==> src/rtl/sm_mul_seq_if.sv <==
// Start/busy/done handshake and result bundle for the sign-magnitude multiplier.
interface sm_mul_seq_if #(
  parameter int W = 3
);
  localparam int M = W - 1;

  logic           start;
  logic [W-1:0]   a;
  logic [W-1:0]   b;
  logic           busy;
  logic           done;
  logic [2*M:0]   result;
  logic           zero_flag;
  logic           negative_flag;

  modport master (
    output start, a, b,
    input  busy, done, result, zero_flag, negative_flag
  );

  modport slave (
    input  start, a, b,
    output busy, done, result, zero_flag, negative_flag
  );
endinterface

==> src/rtl/sm_mul_seq.sv <==
// Sequential sign-magnitude multiplier: one shift-add step per clock over the
// W-1 magnitude bits, then one cycle to publish a canonical (no -0) result.
module sm_mul_seq #(
  parameter int W = 3
) (
  input  logic        clk,
  input  logic        rst_n,
  sm_mul_seq_if.slave bus
);
  localparam int M  = W - 1;
  localparam int CW = $clog2(M + 1);

  typedef enum logic [1:0] {IDLE, RUN, DONE} state_t;

  state_t          state;
  logic [2*M-1:0]  mcand;
  logic [2*M-1:0]  acc;
  logic [M-1:0]    mplr;
  logic [CW-1:0]   cnt;
  logic            sgn;

  logic [2*M-1:0]  acc_step;
  logic            res_sgn;

  // Partial product for the current multiplier bit; sign suppressed on zero magnitude
  always_comb begin
    acc_step = mplr[0] ? acc + (mcand << cnt) : acc;
    res_sgn  = sgn && (|acc);
  end

  // Control FSM and datapath; all outputs are registered here
  always_ff @(posedge clk or negedge rst_n) begin
    if (!rst_n) begin
      state             <= IDLE;
      mcand             <= '0;
      acc               <= '0;
      mplr              <= '0;
      cnt               <= '0;
      sgn               <= 1'b0;
      bus.busy          <= 1'b0;
      bus.done          <= 1'b0;
      bus.result        <= '0;
      bus.zero_flag     <= 1'b1;
      bus.negative_flag <= 1'b0;
    end else begin
      bus.done <= 1'b0;
      case (state)
        IDLE, DONE: begin
          // DONE accepts a new start too, giving back-to-back operation
          if (bus.start) begin
            mcand    <= {{M{1'b0}}, bus.a[M-1:0]};
            mplr     <= bus.b[M-1:0];
            sgn      <= bus.a[W-1] ^ bus.b[W-1];
            acc      <= '0;
            cnt      <= '0;
            bus.busy <= 1'b1;
            state    <= RUN;
          end else begin
            state    <= IDLE;
          end
        end
        RUN: begin
          // All M steps are always taken; the extra edge publishes the result
          if (cnt == CW'(M)) begin
            bus.result        <= {res_sgn, acc};
            bus.zero_flag     <= (acc == '0);
            bus.negative_flag <= res_sgn;
            bus.busy          <= 1'b0;
            bus.done          <= 1'b1;
            state             <= DONE;
          end else begin
            acc  <= acc_step;
            mplr <= mplr >> 1;
            cnt  <= cnt + 1'b1;
          end
        end
        default: state <= IDLE;
      endcase
    end
  end
endmodule

==> src/flat_wrapper.sv <==
// flat-port wrapper written by rule: the top's interface ports become plain ports
module sm_mul_seq_flat 
#(
  parameter int W = 3
)
  (clk, rst_n, bus_start, bus_a, bus_b, bus_busy, bus_done, bus_result, bus_zero_flag, bus_negative_flag);
  sm_mul_seq_if #(.W(W)) bus_i ();
  input  logic clk;
  input  logic rst_n;
  input wire logic [$bits(bus_i.start)-1:0] bus_start;
  input wire logic [$bits(bus_i.a)-1:0] bus_a;
  input wire logic [$bits(bus_i.b)-1:0] bus_b;
  output wire logic [$bits(bus_i.busy)-1:0] bus_busy;
  output wire logic [$bits(bus_i.done)-1:0] bus_done;
  output wire logic [$bits(bus_i.result)-1:0] bus_result;
  output wire logic [$bits(bus_i.zero_flag)-1:0] bus_zero_flag;
  output wire logic [$bits(bus_i.negative_flag)-1:0] bus_negative_flag;
  assign bus_i.start = bus_start;
  assign bus_i.a = bus_a;
  assign bus_i.b = bus_b;
  assign bus_busy = bus_i.busy;
  assign bus_done = bus_i.done;
  assign bus_result = bus_i.result;
  assign bus_zero_flag = bus_i.zero_flag;
  assign bus_negative_flag = bus_i.negative_flag;
  sm_mul_seq #(.W(W)) u_core (.clk(clk), .rst_n(rst_n), .bus(bus_i));
endmodule
==> config.mk <==
export PLATFORM = ihp-sg13g2
export DESIGN_NAME = sm_mul_seq_flat
export DESIGN_NICKNAME = d
export VERILOG_FILES = /design/src/rtl/sm_mul_seq_if.sv /design/src/rtl/sm_mul_seq.sv /design/src/flat_wrapper.sv
export SDC_FILE = /design/constraint.sdc
export NUM_CORES = 1
export LEC_CHECK = 0
export BUFFER_PORTS_ARGS = -buffer_cell sg13g2_buf_2
export CAP_MARGIN = 30
export CORE_MARGIN = 20
export CORE_UTILIZATION = 36
export DETAILED_ROUTE_END_ITERATION = 16
export SYNTH_ARGS = -nofsm -noshare
export SYNTH_HDL_FRONTEND = slang
export SYNTH_SLANG_ARGS = --single-unit
==> constraint.sdc <==
create_clock -name clk -period 1.98 [get_ports clk]
set_input_delay 0.297 -clock clk [delete_from_list [all_inputs] [get_ports clk]]
set_output_delay 0.297 -clock clk [all_outputs]
set_load 0.05 [all_outputs]
==> results of run 1 <==
[kinds of logic (layout without fill, tap and decap cells)]
group	after synthesis	count (layout)	synth area share, %
DFF	21	21	51.2
xor gates and xnor gates	3	3	2.17
AOI/OAI and AO/OA	34	34	16.4
buffers and inverters	19	44	7.68
and+or+nand+nor	41	41	18.8
muxes	4	4	3.70
[flip-flops by register name, indices dropped and copies added (netlist names), 2 cells and up]
name               count
u_core.bus.result      4
u_core.mcand           2
u_core.cnt             2
u_core.mplr            2
u_core.acc             4
u_core.state           2
[per-layer routing]
metal   vias up  routed length, µm  track usage [%]
Metal4        0                 49                0
Metal5        -                  0                0
Metal2      440               1910             10.0
Metal3       14               1580             6.31
Metal1      479                  -                -
[area by class of cell]
| cell class | count | area, µm² |
|---|---|---|
| multi-input combinational | 82 | 826 |
| clock buffer | 5 | 72.6 |
| timing repair buffer | 23 | 198 |
| inverter | 13 | 70.8 |
| sequential | 21 | 1030 |
| fill | 335 | 3130 |
| clock inverter | 3 | 16.3 |
[power by group through the flow]
stage | combinational, mW | sequential (mW) | clock (mW)
2_1_floorplan | 0.461 | 0.983 | 0
3_3_place_gp | 0.633 | 0.935 | 0
3_5_place_dp | 0.641 | 0.942 | 0
4_1_cts | 0.647 | 0.933 | 0.202
5_1_grt | 0.702 | 0.947 | 0.221
6_report | 0.644 | 0.933 | 0.198
[cell usage in the layout, fill, tap and decap left out]
master | netlist | final
nor2_1 | 6 | 6
nor4_1 | 1 | 1
nand2b_2 | 1 | 1
nand2_2 | 1 | 1
a21o_1 | 2 | 2
mux2_1 | 3 | 3
o21ai_1 | 17 | 17
buf_4 | 3 | 5
nand3_1 | 5 | 5
or4_1 | 1 | 1
or3_1 | 1 | 1
buf_1 | 1 | 6
buf_2 | 1 | 17
nand2b_1 | 5 | 5
inv_1 | 13 | 16
nor3_2 | 1 | 1
a22oi_1 | 5 | 5
nor3_1 | 2 | 2
and3_1 | 1 | 1
a21oi_1 | 9 | 9
a221oi_1 | 1 | 1
and2_1 | 3 | 3
nand2_1 | 9 | 9
dfrbpq_1 | 21 | 21
nor2b_2 | 1 | 1
mux2_2 | 1 | 1
nor2b_1 | 3 | 3
xnor2_1 | 3 | 3
[final timing paths]
kind	endpoint	slack [ps]	cells past startpoint
max	u_core.acc[3]	840	5
min	u_core.mcand[1]	260	3
max reg2reg	u_core.acc[3]	840	5
min reg2reg	u_core.bus.result[1]	290	2
max in group asynchronous	u_core.acc[3]	1320	2
min in group asynchronous	u_core.mcand[0]	340	1
[tightest hold or removal path, stage by stage]
cell     delay, ps
buf_2           60
nand2_1         30
o21ai_1         40
[per-stage QoR]
stage,instances,worst slack (ps),cell area [µm²],hold WS (ps)
after floorplan,122,1080,2010,263
after global placement,139,919,2120,273
after detailed placement,139,858,2120,276
after CTS,147,848,2210,253
after global routing,147,754,2210,256
final,147,835,2210,257
==> impl_metrics.tcl, run 1 <==
set metrics [dict create \
    cp_common_cell "nand3_1" \
    power_frac_comb_pct 36.3 \
    grtUsageTotal_pct 3.97 \
    peakVddDrop_v 0.00617 \
    power.leakage_nw 205 \
    core.rowCount 19 \
    vias_per_cell 6.35 \
    p_int_mw 1.17 \
    startpoint "u_core.cnt[1]" \
    cts_tree "done" \
    cts_root_buffer "buf_4" \
    setup-tns-final_ps 0 \
    drv_fanout 0 \
    slowest_stage "or4_1" \
    drtIter0Drc 43 \
    vias 933 \
    switching_power_mw 0.602 \
    synth.avg_cell_area_um2 16.5 \
    numCtsBuffers 5 \
    cts.clk_slew.worst_paths_ps 50 \
    drive_above_1_share_pct 18.4 \
    gr-total-overflow 0 \
    p_clk_share_pct 11.1 \
    syn-instance-count 122 \
    min_period_over_period_pct 57.8 \
    p_total_mw 1.77 \
    slew_headroom_pct 88.1 \
    drcViolationCount 0 \
    grt_pass1_wl_um 5590 \
    tap_cells 0 \
    critPathTopFamily "simple AND/OR/NAND/NOR gates" \
    cts_resized 0 \
    placement.io_buffers 17 \
    crit_arrival_ps 1220 \
    final_nets 155 \
    drv_slew 0 \
    power_density_mw_per_mm2 802 \
    final_util_pct 41.4 \
    antenna_found_initial 0 \
    cp.required_ps 2050 \
    yosysWarningCount 1 \
    htreeDepth 2 \
    hp-class "input pin to register" \
    setup_viol 0 \
    globalplace.congestion 0.479 \
    synth.net_count 131 \
    critical_path_class "register to register" \
    worst_path_largest_cell_delay_ps 260 \
    fmaxAchievable_mhz 874 \
    dieHeight_um 115 \
    ys_ff_latch 21 \
    rsz0062_at_grt "no" \
    r2r-start "u_core.cnt[1]" \
    sequentialPowerShare_pct 52.6 \
    die_w_um 115 \
    synth-main-ff-cell "dfrbpq_1" \
    drv_cap 0 \
    antenna_cells 0 \
    ant_nets 0 \
    postCtsSetupBuffers 0 \
    crit_buf_inv 1 \
    start_util_pct 37.6 \
    crit_chain "buf_1 > nand2b_1 > nand3_1 > or4_1 > nand3_1" \
    end_kind "register" \
    area_growth_pct 10.1 \
    crit_fanout 8 \
    synth_top_area_cell "dfrbpq_1" \
    synth_area_mm2 0.00201 \
    first_pass_iters 4 \
    outcome "finished, final reports clean" \
    cts_max_path_buffers 2 \
    cts.sinks 21 \
    synth_commonest_cells "dfrbpq_1 (21), o21ai_1 (17), inv_1 (13), a21oi_1 (9), nand2_1 (9)" \
    ys_seq_area_share_pct 51.2 \
    die_area_mm2 0.0132 \
    synth_top_area_share_pct 51.2 \
    grt_max_degree 9 \
    worst_slew_pin_slew_ps 298 \
    dp_hpwl_um 2700 \
    clock_latency_ps 190 \
    cts_hold_buf 0 \
    drt-total-wl_um 3530 \
    start_kind "register" \
    fin_skew_ps 4.97 \
    hold_viol_final 0 \
    worstHoldStart "bus_a[1]" \
    yosys-top-cells-area "dfrbpq_1 (51%), o21ai_1 (7.7%), a21oi_1 (4.1%), inv_1 (3.5%), nand2_1 (3.3%)" \
    switching_share_pct 33.9 \
    grt_pass1_vias 925 \
    fp.coreArea_mm2 0.00534 \
    detail_route.wl_per_cell_um 24.0 \
    layout_min_cycle_time_ps 1140 \
    synth_cell_types 29 \
    yosysMostFrequentCell "dfrbpq_1" \
    io_pins 18 \
]
Note: power is estimated with default switching activity, not from simulation.
==> inputs of run 2 (changes only) <==
==> constraint.sdc (replaced) <==
create_clock -name clk -period 1.1 [get_ports clk]
set_input_delay 0.165 -clock clk [delete_from_list [all_inputs] [get_ports clk]]
set_output_delay 0.165 -clock clk [all_outputs]
set_load 0.05 [all_outputs]
==> impl_metrics.tcl, run 2 (synthesized netlist as in run 1, its figures left out) <==
set metrics [dict create \
    vias_per_cell 6.17 \
    grt_pass1_vias 904 \
    fmaxAchievable_mhz 985 \
    dp_slack_ps 77.2 \
    crit_arrival_ps 1090 \
    hp-class "input pin to register" \
    final_util_pct 42.2 \
    antenna_cells 0 \
    drv_fanout 0 \
    grtUsageTotal_pct 3.76 \
    drcViolationCount 0 \
    metal4_usage_pct 0.187 \
    fin_skew_ps 3.15 \
    outcome "finished, final reports clean" \
    critical_path_class "register to register" \
    switching_power_mw 1.09 \
    power_density_mw_per_mm2 1440 \
    gr-total-overflow 0 \
    switching_share_pct 33.7 \
    setup-tns-final_ps 0 \
    final_nets 159 \
    rsz0062_at_grt "no" \
    io_pins 18 \
    cts_root_buffer "buf_4" \
    end_kind "register" \
    crit_buf_inv 2 \
    fp.coreArea_mm2 0.00534 \
    worst_slew_pin_slew_ps 259 \
    start_kind "register" \
    cts_hold_buf 0 \
    hold_viol_final 0 \
    cts_tree "done" \
    p_clk_share_pct 10.9 \
    core.rowCount 19 \
    crit_fanout 7 \
    htreeDepth 2 \
    cts_max_path_buffers 2 \
    fin_ws_ps 85.1 \
    grt.metal2_usage_pct 9.04 \
    placed_cells 142 \
    peakVddDrop_v 0.0166 \
    antenna_found_initial 0 \
    grt_max_degree 9 \
    p_total_mw 3.24 \
    start_util_pct 37.6 \
    p_int_mw 2.15 \
    cts.sinks 21 \
    worst_path_largest_cell_delay_ps 230 \
    largestRegisters "u_core.acc: 4 flops, u_core.bus.result: 4 flops" \
    use_metal3_pct 6.17 \
    detail_route.wl_per_cell_um 22.7 \
    numCtsBuffers 5 \
    die_w_um 115 \
    sequentialPowerShare_pct 51.6 \
    slew_headroom_pct 89.7 \
    drive_above_1_share_pct 21.2 \
    drv_cap 0 \
    ant_nets 0 \
    drt-total-wl_um 3430 \
    power.leakage_nw 200 \
    vias 932 \
    critPathTopFamily "simple AND/OR/NAND/NOR gates" \
    clock_latency_ps 190 \
    slowest_stage "dfrbpq_1" \
    layout_min_cycle_time_ps 1010 \
    globalplace.congestion 0.479 \
    tap_cells 0 \
    grt_pass1_wl_um 5410 \
    placement.io_buffers 17 \
    die_area_mm2 0.0132 \
    power_frac_comb_pct 37.5 \
    first_pass_iters 4 \
    drv_slew 0 \
    setup_viol 0 \
    grt-busiest-layer "Metal2" \
    min_period_over_period_pct 92.3 \
    cp.required_ps 1170 \
    stdcell_count 151 \
    layout_common_cells "buf_2 (21), dfrbpq_1 (21), o21ai_1 (17)" \
    area_growth_pct 12.3 \
    nFillCells 343 \
    dieHeight_um 115 \
    cts.clk_slew.worst_paths_ps 40 \
    crit_chain "nor2b_2 > buf_1 > nand2_2 > buf_2 > mux2_1" \
    dp_hpwl_um 2670 \
    drtIter0Drc 63 \
]
==> run 2: path summary, 6_finish.rpt <==
path,from,end,slack (ps),cells past startpoint
max,u_core.state[0],u_core.bus.result[3],90,5
min,bus_a[1],u_core.mcand[1],140,3
max reg2reg,u_core.state[0],u_core.bus.result[3],90,5
min reg2reg,u_core.bus.result[1],u_core.bus.result[1],290,2
max in group asynchronous,rst_n,u_core.bus.result[0],600,2
min in group asynchronous,rst_n,u_core.acc[3],210,1
==> run 2: power groups by stage <==
stage               sequential (mW)  clock (mW)  combinational [mW]
detailed placement             1.68           0                1.19
global placement               1.67           0                1.16
global route                   1.70       0.383                1.33
floorplan                      1.77           0               0.830
CTS                            1.67       0.356                1.19
finish                         1.67       0.353                1.22
==> run 2: area by class of cell <==
cell class / instances / area (µm²) / share of cell area (%)
timing repair buffer: 27 / 241 / 10.7
inverter: 13 / 70.8 / 3.14
sequential: 21 / 1030 / 45.6
clock buffer: 5 / 72.6 / 3.22
clock inverter: 3 / 16.3 / 0.724
multi-input combinational: 82 / 826 / 36.6
==> run 2: timing repair <==
item / CTS / global route
resized for setup: 0 / 1
setup endpoints to repair: 0 / 3
setup buffers: 0 / 1
==> run 2: worst min-delay path: stages <==
cell and delay [ps]:
buf_2 60, nand2_1 30, o21ai_1 40
==> run 2: through the flow <==
stage / hold slack (ps) / area (µm²)
after floorplan: 261 / 2010
after global placement: 274 / 2150
after detailed placement: 278 / 2150
after CTS: 138 / 2240
after global routing: 134 / 2260
final: 140 / 2260
==> run 2: layer usage <==
layer   up-vias  routed length, µm
Metal3       21               1490
Metal4        0                117
Metal1      489                  -
Metal5        -                  0
Metal2      422               1820
